<file path="config.mk">
export PLATFORM = asap7
export DESIGN_NAME = st_write_unit
export DESIGN_NICKNAME = d
export VERILOG_FILES = /design/src/rtl/st_pkg.sv /design/src/rtl/st_fifo.sv /design/src/rtl/st_write_unit.sv
export SDC_FILE = /design/constraint.sdc
export NUM_CORES = 1
export LEC_CHECK = 0
export BUFFER_PORTS_ARGS = -buffer_cell BUFx2_ASAP7_75t_R
export CAP_MARGIN = 0
export CORE_UTILIZATION = 50
export CORNER = TC
export DETAILED_ROUTE_END_ITERATION = 10
export PLACE_DENSITY_LB_ADDON = 0.1
export SYNTH_ARGS = -nofsm -noshare
export SYNTH_HDL_FRONTEND = slang
export SYNTH_HIERARCHICAL = 1
export SYNTH_MINIMUM_KEEP_SIZE = 0
export SYNTH_SLANG_ARGS = --single-unit
export TNS_END_PERCENT = 1
</file>
<file path="constraint.sdc">
# times in ps, capacitances in fF
create_clock -name clk_i -period 475 [get_ports clk_i]
set_input_delay 23.75 -clock clk_i [delete_from_list [all_inputs] [get_ports clk_i]]
set_output_delay 23.75 -clock clk_i [all_outputs]
set_load 2 [all_outputs]
</file>
<file path="src/rtl/st_pkg.sv">
// st_pkg: shared store funct3 codes, write FSM states and store-buffer entry type
package st_pkg;
  localparam logic [2:0] F3_SB = 3'b000;
  localparam logic [2:0] F3_SH = 3'b001;
  localparam logic [2:0] F3_SW = 3'b010;
  typedef enum logic [1:0] {IDLE, BEAT0, BEAT1} state_t;
  typedef struct packed {
    logic [2:0]  funct3;
    logic [31:0] addr;
    logic [31:0] data;
  } st_entry_t;
endpackage

</file>
<file path="src/rtl/st_fifo.sv">
// st_fifo: DEPTH-entry store buffer with push/pop and full/empty flags
module st_fifo
  import st_pkg::*;
#(
  parameter int DEPTH = 2
) (
  input  logic      clk,
  input  logic      rst,
  input  logic      push,
  input  logic      pop,
  input  st_entry_t din,
  output st_entry_t dout,
  output logic      full,
  output logic      empty
);
  localparam int AW = $clog2(DEPTH);
  st_entry_t mem [DEPTH];
  logic [AW:0] wp, rp;
  always_ff @(posedge clk) begin
    if (push) mem[wp[AW-1:0]] <= din;
  end
  always_ff @(posedge clk) begin
    if (rst) begin
      wp <= '0;
      rp <= '0;
    end else begin
      if (push) wp <= wp + (AW+1)'(1);
      if (pop) rp <= rp + (AW+1)'(1);
    end
  end
  assign empty = wp == rp;
  assign full  = (wp[AW] != rp[AW]) && (wp[AW-1:0] == rp[AW-1:0]);
  assign dout  = mem[rp[AW-1:0]];
endmodule

</file>
<file path="src/rtl/st_write_unit.sv">
// st_write_unit: buffered SB/SH/SW store writer with lane formatting; ST_MISALIGN_SPLIT_EN enables two-beat misaligned stores
module st_write_unit
  import st_pkg::*;
#(
  parameter int DEPTH = 2
) (
  input  logic        clk_i,
  input  logic        rst_i,
  input  logic        st_valid_i,
  output logic        st_ready_o,
  input  logic [2:0]  funct3_i,
  input  logic [31:0] addr_i,
  input  logic [31:0] data_i,
  output logic        mem_req_o,
  input  logic        mem_ack_i,
  output logic [31:0] mem_addr_o,
  output logic [31:0] mem_wdata_o,
  output logic [3:0]  mem_be_o,
  output logic        busy_o,
  output logic        illegal_o,
  output logic        misalign_err_o
);
  st_entry_t in_entry, fifo_dout, head;
  state_t state, nxt;
  logic full, empty, accept, legal, push, pop, req, illegal_q;
  logic [1:0] off;
  logic [3:0] base_be, b0_be;
  logic [31:0] b0_addr, b0_data;
  assign st_ready_o = !full && !rst_i;
  assign accept = st_valid_i && st_ready_o;
  assign legal = funct3_i inside {F3_SB, F3_SH, F3_SW};
  assign in_entry = '{funct3: funct3_i, addr: addr_i, data: data_i};
  assign head = empty ? in_entry : fifo_dout;
  assign off = head.addr[1:0];
  assign base_be = head.funct3 == F3_SB ? 4'b0001 : head.funct3 == F3_SH ? 4'b0011 : 4'b1111;
  assign b0_addr = {head.addr[31:2], 2'b00};
`ifdef ST_MISALIGN_SPLIT_EN
  logic [63:0] wide_data;
  logic [7:0] wide_be;
  logic [3:0] b1_be;
  logic split;
  assign push = accept && legal;
  assign wide_data = head.funct3 == F3_SB ? {32'b0, {4{head.data[7:0]}}}
                   : {32'b0, head.funct3 == F3_SH ? {16'b0, head.data[15:0]} : head.data} << {off, 3'b000};
  assign wide_be = {4'b0000, base_be} << off;
  assign b0_data = wide_data[31:0];
  assign b0_be = wide_be[3:0];
  assign b1_be = wide_be[7:4];
  assign split = |b1_be;
  assign misalign_err_o = 1'b0;
`else
  logic misalign, misalign_q;
  assign misalign = (funct3_i == F3_SH && addr_i[1:0] == 2'b11) || (funct3_i == F3_SW && addr_i[1:0] != 2'b00);
  assign push = accept && legal && !misalign;
  assign b0_data = head.funct3 == F3_SB ? {4{head.data[7:0]}}
                 : head.funct3 == F3_SH ? {16'b0, head.data[15:0]} << {off, 3'b000} : head.data;
  assign b0_be = base_be << off;
  assign misalign_err_o = misalign_q && !rst_i;
`endif
  st_fifo #(.DEPTH(DEPTH)) u_fifo (
    .clk(clk_i),
    .rst(rst_i),
    .push(push),
    .pop(pop),
    .din(in_entry),
    .dout(fifo_dout),
    .full(full),
    .empty(empty)
  );
  always_comb begin
    nxt = state;
    case (state)
      IDLE:  nxt = (!empty || push) ? BEAT0 : IDLE;
`ifdef ST_MISALIGN_SPLIT_EN
      BEAT0: nxt = mem_ack_i ? (split ? BEAT1 : IDLE) : BEAT0;
      BEAT1: nxt = mem_ack_i ? IDLE : BEAT1;
`else
      BEAT0: nxt = mem_ack_i ? IDLE : BEAT0;
`endif
      default: nxt = IDLE;
    endcase
  end
  assign pop = state != IDLE && nxt == IDLE;
  always_ff @(posedge clk_i) begin
    if (rst_i) begin
      state <= IDLE;
      req <= 1'b0;
      illegal_q <= 1'b0;
      mem_addr_o <= '0;
      mem_wdata_o <= '0;
      mem_be_o <= '0;
`ifndef ST_MISALIGN_SPLIT_EN
      misalign_q <= 1'b0;
`endif
    end else begin
      state <= nxt;
      req <= nxt != IDLE;
      illegal_q <= accept && !legal;
`ifndef ST_MISALIGN_SPLIT_EN
      misalign_q <= accept && legal && misalign;
`endif
      if (state == IDLE && nxt == BEAT0) begin
        mem_addr_o <= b0_addr;
        mem_wdata_o <= b0_data;
        mem_be_o <= b0_be;
      end
`ifdef ST_MISALIGN_SPLIT_EN
      else if (state == BEAT0 && nxt == BEAT1) begin
        mem_addr_o <= {head.addr[31:2] + 30'd1, 2'b00};
        mem_wdata_o <= wide_data[63:32];
        mem_be_o <= b1_be;
      end
`endif
    end
  end
  assign mem_req_o = req && !rst_i;
  assign illegal_o = illegal_q && !rst_i;
  assign busy_o = !empty || state != IDLE;
endmodule
</file>
==> flow_summary.json, run 1 <==
{
  "status": "finished, final reports clean",
  "min_path_cells": 5,
  "hold_path.class": "in2reg",
  "via_per_inst": 6.81,
  "path_buf_inv": 1,
  "drc": 0,
  "start_util": 0.509,
  "async_reset_ff_frac": 0,
  "clockBufferDepth": 3,
  "cts_tree": "built",
  "slowest_stage": "DFFHQNx1",
  "wl_per_cell_um": 1.97,
  "synthFlopType": "DFFHQNx1",
  "worstHoldStart": "rst_i",
  "cp_slowest_stage_delay_ps": 72,
  "ys_top_cells_by_count": "DFFHQNx1 (208), AO21x1 (170), INVx1 (143), OA21x2 (107), NAND2x1 (105)",
  "start_kind": "flop",
  "ys_ff_latch": 208,
  "min_period_ps": 451,
  "rrSetupSlack_ps": 24,
  "r2r-end": "mem_wdata_o[22]",
  "cts_max_level": 1,
  "p_leak_nw": 166,
  "worstPathCellList": "XNOR2x2, AND2x2, INVx2, OA21x2, NOR2x2, AO22x1, OR3x1, OA211x2",
  "p_clk_frac": 0.239,
  "combPwrFrac": 0.360,
  "fin_nets": 1694,
  "intPower_w": 0.00135,
  "clkSinkCount": 208,
  "wl_m4_um": 293,
  "slew_violations": 0,
  "crit_arrival_ps": 540,
  "final_layout_size_suffix_gt1_frac": 0.490,
  "instances_no_fill": 1771,
  "switching_share": 0.293,
  "numCtsBuffers": 26,
  "p_per_area_nw_per_um2": 10200,
  "vdd_drop_max_uv": 2820,
  "setup_tns_ps": 0,
  "fin_crit_sh": 0.950,
  "grt_pass1_wl_um": 5510,
  "drtAntennaViolNets": 0,
  "synthesis.area_um2": 154,
  "ioPinCount": 144,
  "dr.pass1.iters": 4,
  "rsz0062_at_grt": "false",
  "vias": 12100,
  "cp_top_family": "compound AO/OA/AOI/OAI gates",
  "wl_m2_um": 1500,
  "critPathMaxFanout": 30,
  "finalSetupViolations": 0,
  "max_slew_margin": 0.300,
  "grt_overflow": 0,
  "tightest_slew_ps": 224,
  "synth.distinct_cells": 40,
  "setup.worst_path.end_class": "flop",
  "root_buffer": "BUFx4",
  "syn_to_final_growth_pct": 22.1,
  "fin_skew_ps": 7.58,
  "grt_max_degree": 98,
  "yosysTopAreaCell": "DFFHQNx1",
  "holdPathEnd": "mem_wdata_o[31]",
  "hold_viol_final": 0,
  "critPathKind": "reg2reg",
  "grt_pass1_vias": 11200,
  "rows": 64,
  "grt_use_total": 0.108,
  "synth_seq_area_share": 0.394,
  "n_antenna_cell": 0,
  "path_clk_slew_ps": 16,
  "syn_inst": 1257,
  "fp.coreArea_um2": 302,
  "timing.rr.start": "u_fifo/wp[0]",
  "post-dp-hpwl_um": 2110,
  "seqPwrFrac": 0.401,
  "port_buffers": 141,
  "wl_m3_um": 1590,
  "synth.most_common_cell": "DFFHQNx1",
  "yosysWarnings": 33,
  "syn_avg_cell_area_um2": 0.122,
  "yosysTopAreaCellShare": 0.394,
  "routabilityCongestion": 0.562,
  "r2r_cells": 8,
  "drt-initial-drc-count": 284,
  "max_cap_violations": 0,
  "drt-total-wl_um": 3500,
  "clock_latency_ps": 100,
  "die_w_um": 19.5,
  "worstPathRequired_ps": 564,
  "p_switching_w": 0.000560,
  "ys_top_cells_by_area": "DFFHQNx1 (39%), AO21x1 (9.7%), OA21x2 (7.1%)",
  "fp.dieH_um": 19.5,
  "placed_cells": 1446,
  "die_area_um2": 382,
  "clock.fmax_ghz": 2.22
}
## layer usage
layer	up-vias	track usage	part of all wire
M6	0	0	0
M5	0	0.0240	0.031
M2	6404	0.272	0.43
M3	612	0.208	0.46
M4	126	0.0243	0.084
M7	-	0	0
M1	4916	-	-
## kinds of logic after synthesis
| logic type | count (synthesis) | share of synthesized area |
|---|---|---|
| DFF | 208 | 0.394 |
| other | 1 | 0.000284 |
| buffers and inverters | 246 | 0.103 |
| AOI/OAI and AO/OA | 425 | 0.285 |
| and+or+nand+nor | 373 | 0.214 |
| xor gates and xnor gates | 4 | 0.00417 |
## worst reg2reg max path, delay by kind of cell, from the launching register on
family                    cells  stage delay [ps]
AOI/OAI and AO/OA             3              149
xor gates and xnor gates      1               44
and+or+nand+nor               3              118
buffers and inverters         1               59
DFF                           1               72
## worst max-delay path by stage
stage | startpoint | end | cells past startpoint | slack [ps]
final | u_fifo/wp[0] | mem_wdata_o[22] | 8 | 24
after global routing | u_fifo/wp[0] | mem_wdata_o[22] | 8 | 11
after CTS | u_fifo/wp[0] | mem_wdata_o[22] | 8 | 27
after detailed placement | u_fifo/wp[0] | mem_wdata_o[22] | 8 | 34
after global placement | u_fifo/wp[0] | mem_wdata_o[22] | 8 | 36
after floorplan | flop | mem_wdata_o[12] | 12 | 97
## through the flow
stage	cell area (um2)	util	hold slack (ps)	setup slack [ps]	total power (W)
final	188	0.622	6.29	23.7	0.00191
after global routing	188	0.622	4.27	10.9	0.00197
after CTS	188	0.622	1.74	26.6	0.00191
after detailed placement	161	0.532	49.9	34.4	0.00139
after global placement	161	0.532	49.4	36.3	0.00139
after floorplan	154	-	25.6	97.0	0.00131
## cells in the final DEF (no fill, tap or decap), types with 3 or more instances in the layout
cell | netlist | final
AO22x1 | 3 | 3
AND4x1 | 4 | 4
AOI21x1 | 15 | 15
OA211x2 | 45 | 45
NAND2x1 | 105 | 105
AND3x1 | 89 | 89
AO21x1 | 170 | 170
OA21x2 | 107 | 107
AO21x2 | 51 | 51
AOI22x1 | 6 | 6
AO222x2 | 13 | 13
INVx1 | 143 | 142
DFFHQNx1 | 208 | 207
BUFx8 | 0 | 23
XNOR2x2 | 3 | 3
BUFx10 | 0 | 4
BUFx4f | 1 | 6
NOR2x1 | 75 | 75
BUFx3 | 15 | 13
BUFx4 | 0 | 3
AOI211x1 | 7 | 7
BUFx6f | 4 | 6
OR2x2 | 4 | 4
OR3x1 | 4 | 4
AND2x2 | 85 | 85
BUFx2 | 70 | 429
## power groups by stage
stage               registers, W  logic (W)  clock network (W)
global route            0.000772   0.000720           0.000481
CTS                     0.000767   0.000684           0.000461
floorplan               0.000777   0.000529                  0
detailed placement      0.000784   0.000606                  0
global placement        0.000784   0.000605                  0
finish                  0.000767   0.000689           0.000457
## what timing repair did
item | CTS | global route
setup buffers | 0 | 0
hold buffers | 276 | 1
hold endpoints to repair | 180 | 1
endpoints found under the setup margin | 0 | 0
gates resized for setup | 0 | 0
## sequential cells by signal (all words and copies together), names as in the netlist, named ones only
| register | flops |
|---|---|
| misalign_q | 1 |
| mem_be_o | 4 |
| u_fifo/rp | 2 |
| mem_addr_o | 30 |
| mem_wdata_o | 32 |
| u_fifo/wp | 2 |
| state | 1 |
| u_fifo/mem | 134 |
| illegal_q | 1 |
## cell type report
cell class / count / area [um2]
tie cells: 2 / 0.0875
repair buffers: 438 / 32.7
flip-flops and latches: 208 / 60.7
clock inverters: 1 / 0.0729
inverters: 145 / 6.40
clock buffers: 47 / 6.88
fillers: 1708 / 114
multi-input cells: 802 / 77.5
well taps: 128 / 3.73
No activity file was read; power rests on OpenSTA's default activity.
==> run 2: changes to the inputs <==
--- a/config.mk
+++ b/config.mk
@@ -7,7 +7,9 @@
 export LEC_CHECK = 0
 export BUFFER_PORTS_ARGS = -buffer_cell BUFx2_ASAP7_75t_R
 export CAP_MARGIN = 0
-export CORE_UTILIZATION = 50
+export CELL_PAD_IN_SITES_DETAIL_PLACEMENT = 0
+export CELL_PAD_IN_SITES_GLOBAL_PLACEMENT = 1
+export CORE_UTILIZATION = 46
 export CORNER = TC
 export DETAILED_ROUTE_END_ITERATION = 10
 export PLACE_DENSITY_LB_ADDON = 0.1
==> run 2 against run 1 <==
Worst hold slack better by 5.3 ps; critical path depth unchanged; clock skew down 0.28 ps; power down 1.2%; critical path type unchanged; largest cell class unchanged.
==> flow_summary.json, run 2 (same netlist as run 1, synthesis figures left out) <==
{
  "start_kind": "flop",
  "grt_pass1_wl_um": 5720,
  "post-dp-hpwl_um": 2210,
  "clkSinkCount": 208,
  "p_leak_nw": 165,
  "r2r-end": "mem_wdata_o[22]",
  "setup.worst_path.end_class": "flop",
  "root_buffer": "BUFx4",
  "slew_violations": 0,
  "cts_max_level": 1,
  "fin_nets": 1692,
  "wl_m2_um": 1600,
  "wl_per_cell_um": 2.06,
  "cts_tree": "built",
  "routabilityCongestion": 0.563,
  "grt_max_degree": 69,
  "rsz0062_at_grt": "false",
  "timing.rr.start": "u_fifo/wp[0]",
  "finalSetupViolations": 0,
  "drt-total-wl_um": 3660,
  "clock_latency_ps": 99,
  "drc": 0,
  "critPathLaunch": "u_fifo/wp[0]",
  "vdd_drop_max_uv": 3220,
  "instances_no_fill": 1773,
  "grt_use_total": 0.106,
  "max_cap_violations": 0,
  "worstPathRequired_ps": 563,
  "fp.dieH_um": 20.3,
  "start_util": 0.466,
  "drt-initial-drc-count": 190,
  "endpoint": "mem_wdata_o[22]",
  "die_w_um": 20.3,
  "path_clk_slew_ps": 16,
  "die_area_um2": 412,
  "final_layout_size_suffix_gt1_frac": 0.489,
  "placed_cells": 1450,
  "fin_skew_ps": 7.30,
  "cts_resized": 0,
  "hold_path.class": "in2reg",
  "critPathMaxFanout": 24,
  "rows": 67,
  "vias": 12200,
  "rrSetupSlack_ps": 34,
  "mostFrequentLayoutCells": "BUFx2 (433), DFFHQNx1 (207), AO21x1 (170)",
  "status": "finished, final reports clean",
  "numCtsBuffers": 26,
  "p_per_area_nw_per_um2": 10100,
  "crit_arrival_ps": 529,
  "final_common_cell": "BUFx2",
  "n_antenna_cell": 0,
  "wl_m3_um": 1630,
  "ioPinCount": 144,
  "clockBufferDepth": 3,
  "via_per_inst": 6.86,
  "max_slew_margin": 0.317,
  "hold_viol_final": 0,
  "tightest_slew_ps": 219,
  "port_buffers": 141,
  "grt_pass1_vias": 11400,
  "critPathKind": "reg2reg",
  "largest_reg_flops": 134,
  "cts_setup_buffers": 0,
  "min_period_ps": 441,
  "drtAntennaViolNets": 0,
  "setup_tns_ps": 0,
  "clock.fmax_ghz": 2.27,
  "wl_m4_um": 316,
  "dr.pass1.iters": 4,
  "r2r_cells": 8,
  "grt_overflow": 0,
  "fp.coreArea_um2": 330,
  "syn_to_final_growth_pct": 21.8,
  "fin_crit_sh": 0.928
}
==> run 2: worst min path at each step <==
stage / cells after the start / end / slack, ps / from
2_1_floorplan: 1 / illegal_q / 26 / st_valid_i
3_3_place_gp: 2 / illegal_q / 48 / st_valid_i
3_5_place_dp: 2 / illegal_q / 49 / st_valid_i
4_1_cts: 5 / u_fifo/mem[1][33] / 0.2 / addr_i[1]
5_1_grt: 6 / u_fifo/mem[1][53] / 5 / addr_i[21]
6_report: 5 / u_fifo/mem[1][64] / 12 / funct3_i[0]
==> run 2: per-stage QoR <==
step	worst slack, ps	utilization	power [W]	instance area (um2)	hold slack, ps
3_5_place_dp	48.5	0.487	0.00139	161	48.7
6_report	34.0	0.568	0.00189	187	11.5
4_1_cts	40.9	0.568	0.00189	187	0.171
3_3_place_gp	53.4	0.487	0.00139	161	48.2
5_1_grt	21.4	0.568	0.00195	187	5.37
2_1_floorplan	97.0	-	0.00131	154	25.6
==> run 2: metal layers <==
layer	part of all wire	track usage
M6	0	0
M7	0	0
M4	0.086	0.0227
M2	0.44	0.271
M3	0.45	0.200
M5	0.029	0.0213
==> run 2: area by class of cell <==
class,count,area (um2)
Tap cell,134,3.91
Fill cell,1974,143
Tie cell,2,0.0875
Timing Repair Buffer,436,32.5
Inverter,145,6.40
Clock buffer,46,6.42
Sequential cell,208,60.7
Multi-Input combinational cell,802,77.5
==> run 2: timing repair <==
item                                    CTS  global route
hold buffers                            276             1
endpoints found under the hold margin   180             1
endpoints found under the setup margin    0             0
==> run 2: critical path, stage by stage (launching register included) <==
cell      delay, ps
DFFHQNx1         74
XNOR2x2          44
AND2x2           37
INVx2            49
OA21x2           55
NOR2x2           54
AO22x1           43
OR3x1            28
OA211x2          35
==> run 2: power breakdown <==
group,switching (W),internal (W),leakage [nW]
clock,0.000187,0.000246,8.30
sequential,0.0000662,0.000702,47.1
combinational,0.000306,0.000383,109
total,0.000559,0.00133,165
==> run 3: changes to the inputs <==
--- a/config.mk
+++ b/config.mk
@@ -5,11 +5,12 @@
 export SDC_FILE = /design/constraint.sdc
 export NUM_CORES = 1
 export LEC_CHECK = 0
+export ABC_AREA = 1
 export BUFFER_PORTS_ARGS = -buffer_cell BUFx2_ASAP7_75t_R
 export CAP_MARGIN = 0
 export CELL_PAD_IN_SITES_DETAIL_PLACEMENT = 0
 export CELL_PAD_IN_SITES_GLOBAL_PLACEMENT = 1
-export CORE_UTILIZATION = 46
+export CORE_UTILIZATION = 47
 export CORNER = TC
 export DETAILED_ROUTE_END_ITERATION = 10
 export PLACE_DENSITY_LB_ADDON = 0.1
==> constraint.sdc (replaced) <==
# times in ps, capacitances in fF
create_clock -name clk_i -period 475 [get_ports clk_i]
set_input_delay 23.75 -clock clk_i [delete_from_list [all_inputs] [get_ports clk_i]]
set_output_delay 23.75 -clock clk_i [all_outputs]
set_load 10 [all_outputs]
==> run 3 against run 2 <==
The run now ends with max-slew violations, negative setup slack unresolved; count of clock-buffer cells in the layout down 3; critical path depth increased by 4; cell count grew 16%; first-iteration DRC count fell by 17%; combinational power rose by 4.1%; core utilization rose by 2.5 points; design area increased by 14%.
==> flow_summary.json, run 3 <==
{
  "status": "finished, violations left",
  "violations": "max-slew violations, negative setup slack",
  "routabilityCongestion": 0.569,
  "yosysWarnings": 33,
  "synthesis.area_um2": 171,
  "grt-busiest-layer": "M2",
  "vias": 12600,
  "drt-total-wl_um": 3660,
  "syn_to_final_growth_pct": 24.9,
  "vdd_drop_max_uv": 2450,
  "ys_ff_latch": 208,
  "crit_arrival_ps": 594,
  "yosysTopAreaCell": "DFFHQNx1",
  "die_area_um2": 443,
  "ys_top_cells_by_count": "NAND2x1 (253), OAI21x1 (216), DFFHQNx1 (208), NOR2x1 (181), INVx1 (171)",
  "syn_avg_cell_area_um2": 0.121,
  "yosysTopAreaCellShare": 0.356,
  "cts_max_level": 1,
  "use_m2": 0.248,
  "setup.worst_path.end_class": "flop",
  "cp_top_family": "simple AND/OR/NAND/NOR gates",
  "worstPathRequired_ps": 572,
  "max_slew_margin": -0.0292,
  "p_leak_nw": 187,
  "rrSetupSlack_ps": -22,
  "rows": 70,
  "start_kind": "flop",
  "ys_top_cells_by_area": "DFFHQNx1 (36%), OAI21x1 (15%), NAND2x1 (13%)",
  "final_layout_size_suffix_gt1_frac": 0.371,
  "via_per_inst": 6.08,
  "n_antenna_cell": 0,
  "root_buffer": "BUFx4",
  "setup_tns_ps": -210,
  "fin_nets": 1981,
  "path_buf_inv": 4,
  "syn_inst": 1413,
  "start_util": 0.475,
  "fin_crit_sh": 1.05,
  "hold_viol_final": 0,
  "drtAntennaViolNets": 0,
  "max_cap_violations": 0,
  "pre_cts_ws_ps": 64.8,
  "clkSinkCount": 208,
  "tightest_slew_ps": 329,
  "clock.fmax_ghz": 2.01,
  "critPathKind": "reg2reg",
  "grt_pass1_wl_um": 5790,
  "slew_violations": 25,
  "grt_overflow": 0,
  "largest_reg_flops": 134,
  "worstPathCellList": "XOR2x2, NOR2x1, NOR2x2, NAND2x1, NOR2x1, INVx2, NOR2x2, BUFx10, NAND2x1, BUFx2, OAI21x1, BUFx2",
  "slowest_stage": "DFFHQNx1",
  "synthFlopType": "DFFHQNx1",
  "mostFrequentLayoutCells": "BUFx2 (540), NAND2x1 (248), OAI21x1 (216)",
  "synth_seq_area_share": 0.356,
  "critPathMaxFanout": 108,
  "grt_max_degree": 109,
  "m4_usage": 0.0300,
  "ioPinCount": 144,
  "cp_slowest_stage_delay_ps": 74,
  "finalSetupViolations": 13,
  "fp.coreArea_um2": 359,
  "cts_tree": "built",
  "grt_use_total": 0.101,
  "placed_cells": 1632,
  "hold_path.class": "in2reg",
  "port_buffers": 141,
  "die_w_um": 21.1,
  "dr.pass1.iters": 4,
  "numCtsBuffers": 27,
  "fp.dieH_um": 21.1,
  "p_per_area_nw_per_um2": 9020,
  "async_reset_ff_frac": 0,
  "grt_pass1_vias": 11800,
  "final.setup.worst_slack_ps": -21.5,
  "path_clk_slew_ps": 15,
  "clock_latency_ps": 103,
  "instances_no_fill": 2065,
  "fin_skew_ps": 9.48,
  "drt-initial-drc-count": 158,
  "clockBufferDepth": 3,
  "final_common_cell": "BUFx2",
  "drc": 0,
  "wl_per_cell_um": 1.77,
  "synth.most_common_cell": "NAND2x1",
  "m3_usage": 0.193,
  "synth.distinct_cells": 27,
  "post-dp-hpwl_um": 2410,
  "min_period_ps": 497
}
## run 3: changes by cell type after synthesis, sizes merged, moves of 13 or more
cell | before | now
AOI21 | 15 | 59
OA211 | 45 | 0
AO222 | 13 | 0
NAND3 | 0 | 17
OA21 | 107 | 4
NOR2 | 77 | 187
OAI21 | 2 | 216
AO21 | 221 | 105
AND3 | 89 | 3
NAND2 | 106 | 257
INV | 145 | 175
## run 3: kinds of logic (layout without fill, tap and decap cells)
| group | count (synthesis) | in the layout | synth area share |
|---|---|---|---|
| xor+xnor | 2 | 2 | 0.00188 |
| simple gates | 552 | 552 | 0.296 |
| compound gates | 384 | 384 | 0.244 |
| other cells | 1 | 2 | 0.000256 |
| flops | 208 | 208 | 0.356 |
| buf+inv | 266 | 777 | 0.102 |
## run 3: stage by stage
step           power (W)  utilization  hold WS (ps)  area (um2)
2_1_floorplan    0.00136            -          30.5         171
3_3_place_gp     0.00144        0.496          51.3         178
3_5_place_dp     0.00145        0.496          51.7         178
4_1_cts          0.00192        0.582         -48.7         209
5_1_grt          0.00199        0.593         0.628         213
6_report         0.00192        0.593          5.60         213
## run 3: worst paths after layout
check / from / cells past startpoint / to
setup reg to reg: u_fifo/wp[0] / 12 / u_fifo/mem[1][48]
setup / recovery: u_fifo/wp[0] / 12 / u_fifo/mem[1][48]
hold reg to reg: u_fifo/mem[0][33] / 1 / u_fifo/mem[0][33]
hold / removal: data_i[20] / 6 / u_fifo/mem[1][20]
## run 3: layer usage
metal,wire length [um],vias up
M7,0,-
M6,0,0
M5,99,0
M4,275,105
M3,1670,436
M2,1610,6629
M1,-,5386
## run 3: area by class of cell
cell class	instances	area (um2)
Timing Repair Buffer	558	41.7
Multi-Input combinational cell	938	92.7
Clock inverter	1	0.117
Tap cell	140	4.08
Clock buffer	43	5.93
Fill cell	2103	146
Sequential cell	208	60.7
Tie cell	2	0.0875
Inverter	175	7.74
## run 3: what timing repair did
item / CTS / global route
endpoints found under the hold margin: 196 / 38
gates resized for setup: 0 / 5
setup buffers: 0 / 0
endpoints found under the setup margin: 0 / 21
hold buffers: 338 / 51
## run 3: worst register-to-register path, stage by stage (launching register included)
cell and delay [ps]:
DFFHQNx1 74, XOR2x2 40, NOR2x1 17, NOR2x2 16, NAND2x1 26, NOR2x1 32, INVx2 21, NOR2x2 14
BUFx10 40, NAND2x1 143, BUFx2 29, OAI21x1 10, BUFx2 30
## run 3: where the power goes
group | total [W] | switching (W) | internal, W
registers | 0.000791 | 0.0000818 | 0.000709
logic | 0.000716 | 0.000422 | 0.000294
clock network | 0.000414 | 0.000188 | 0.000226
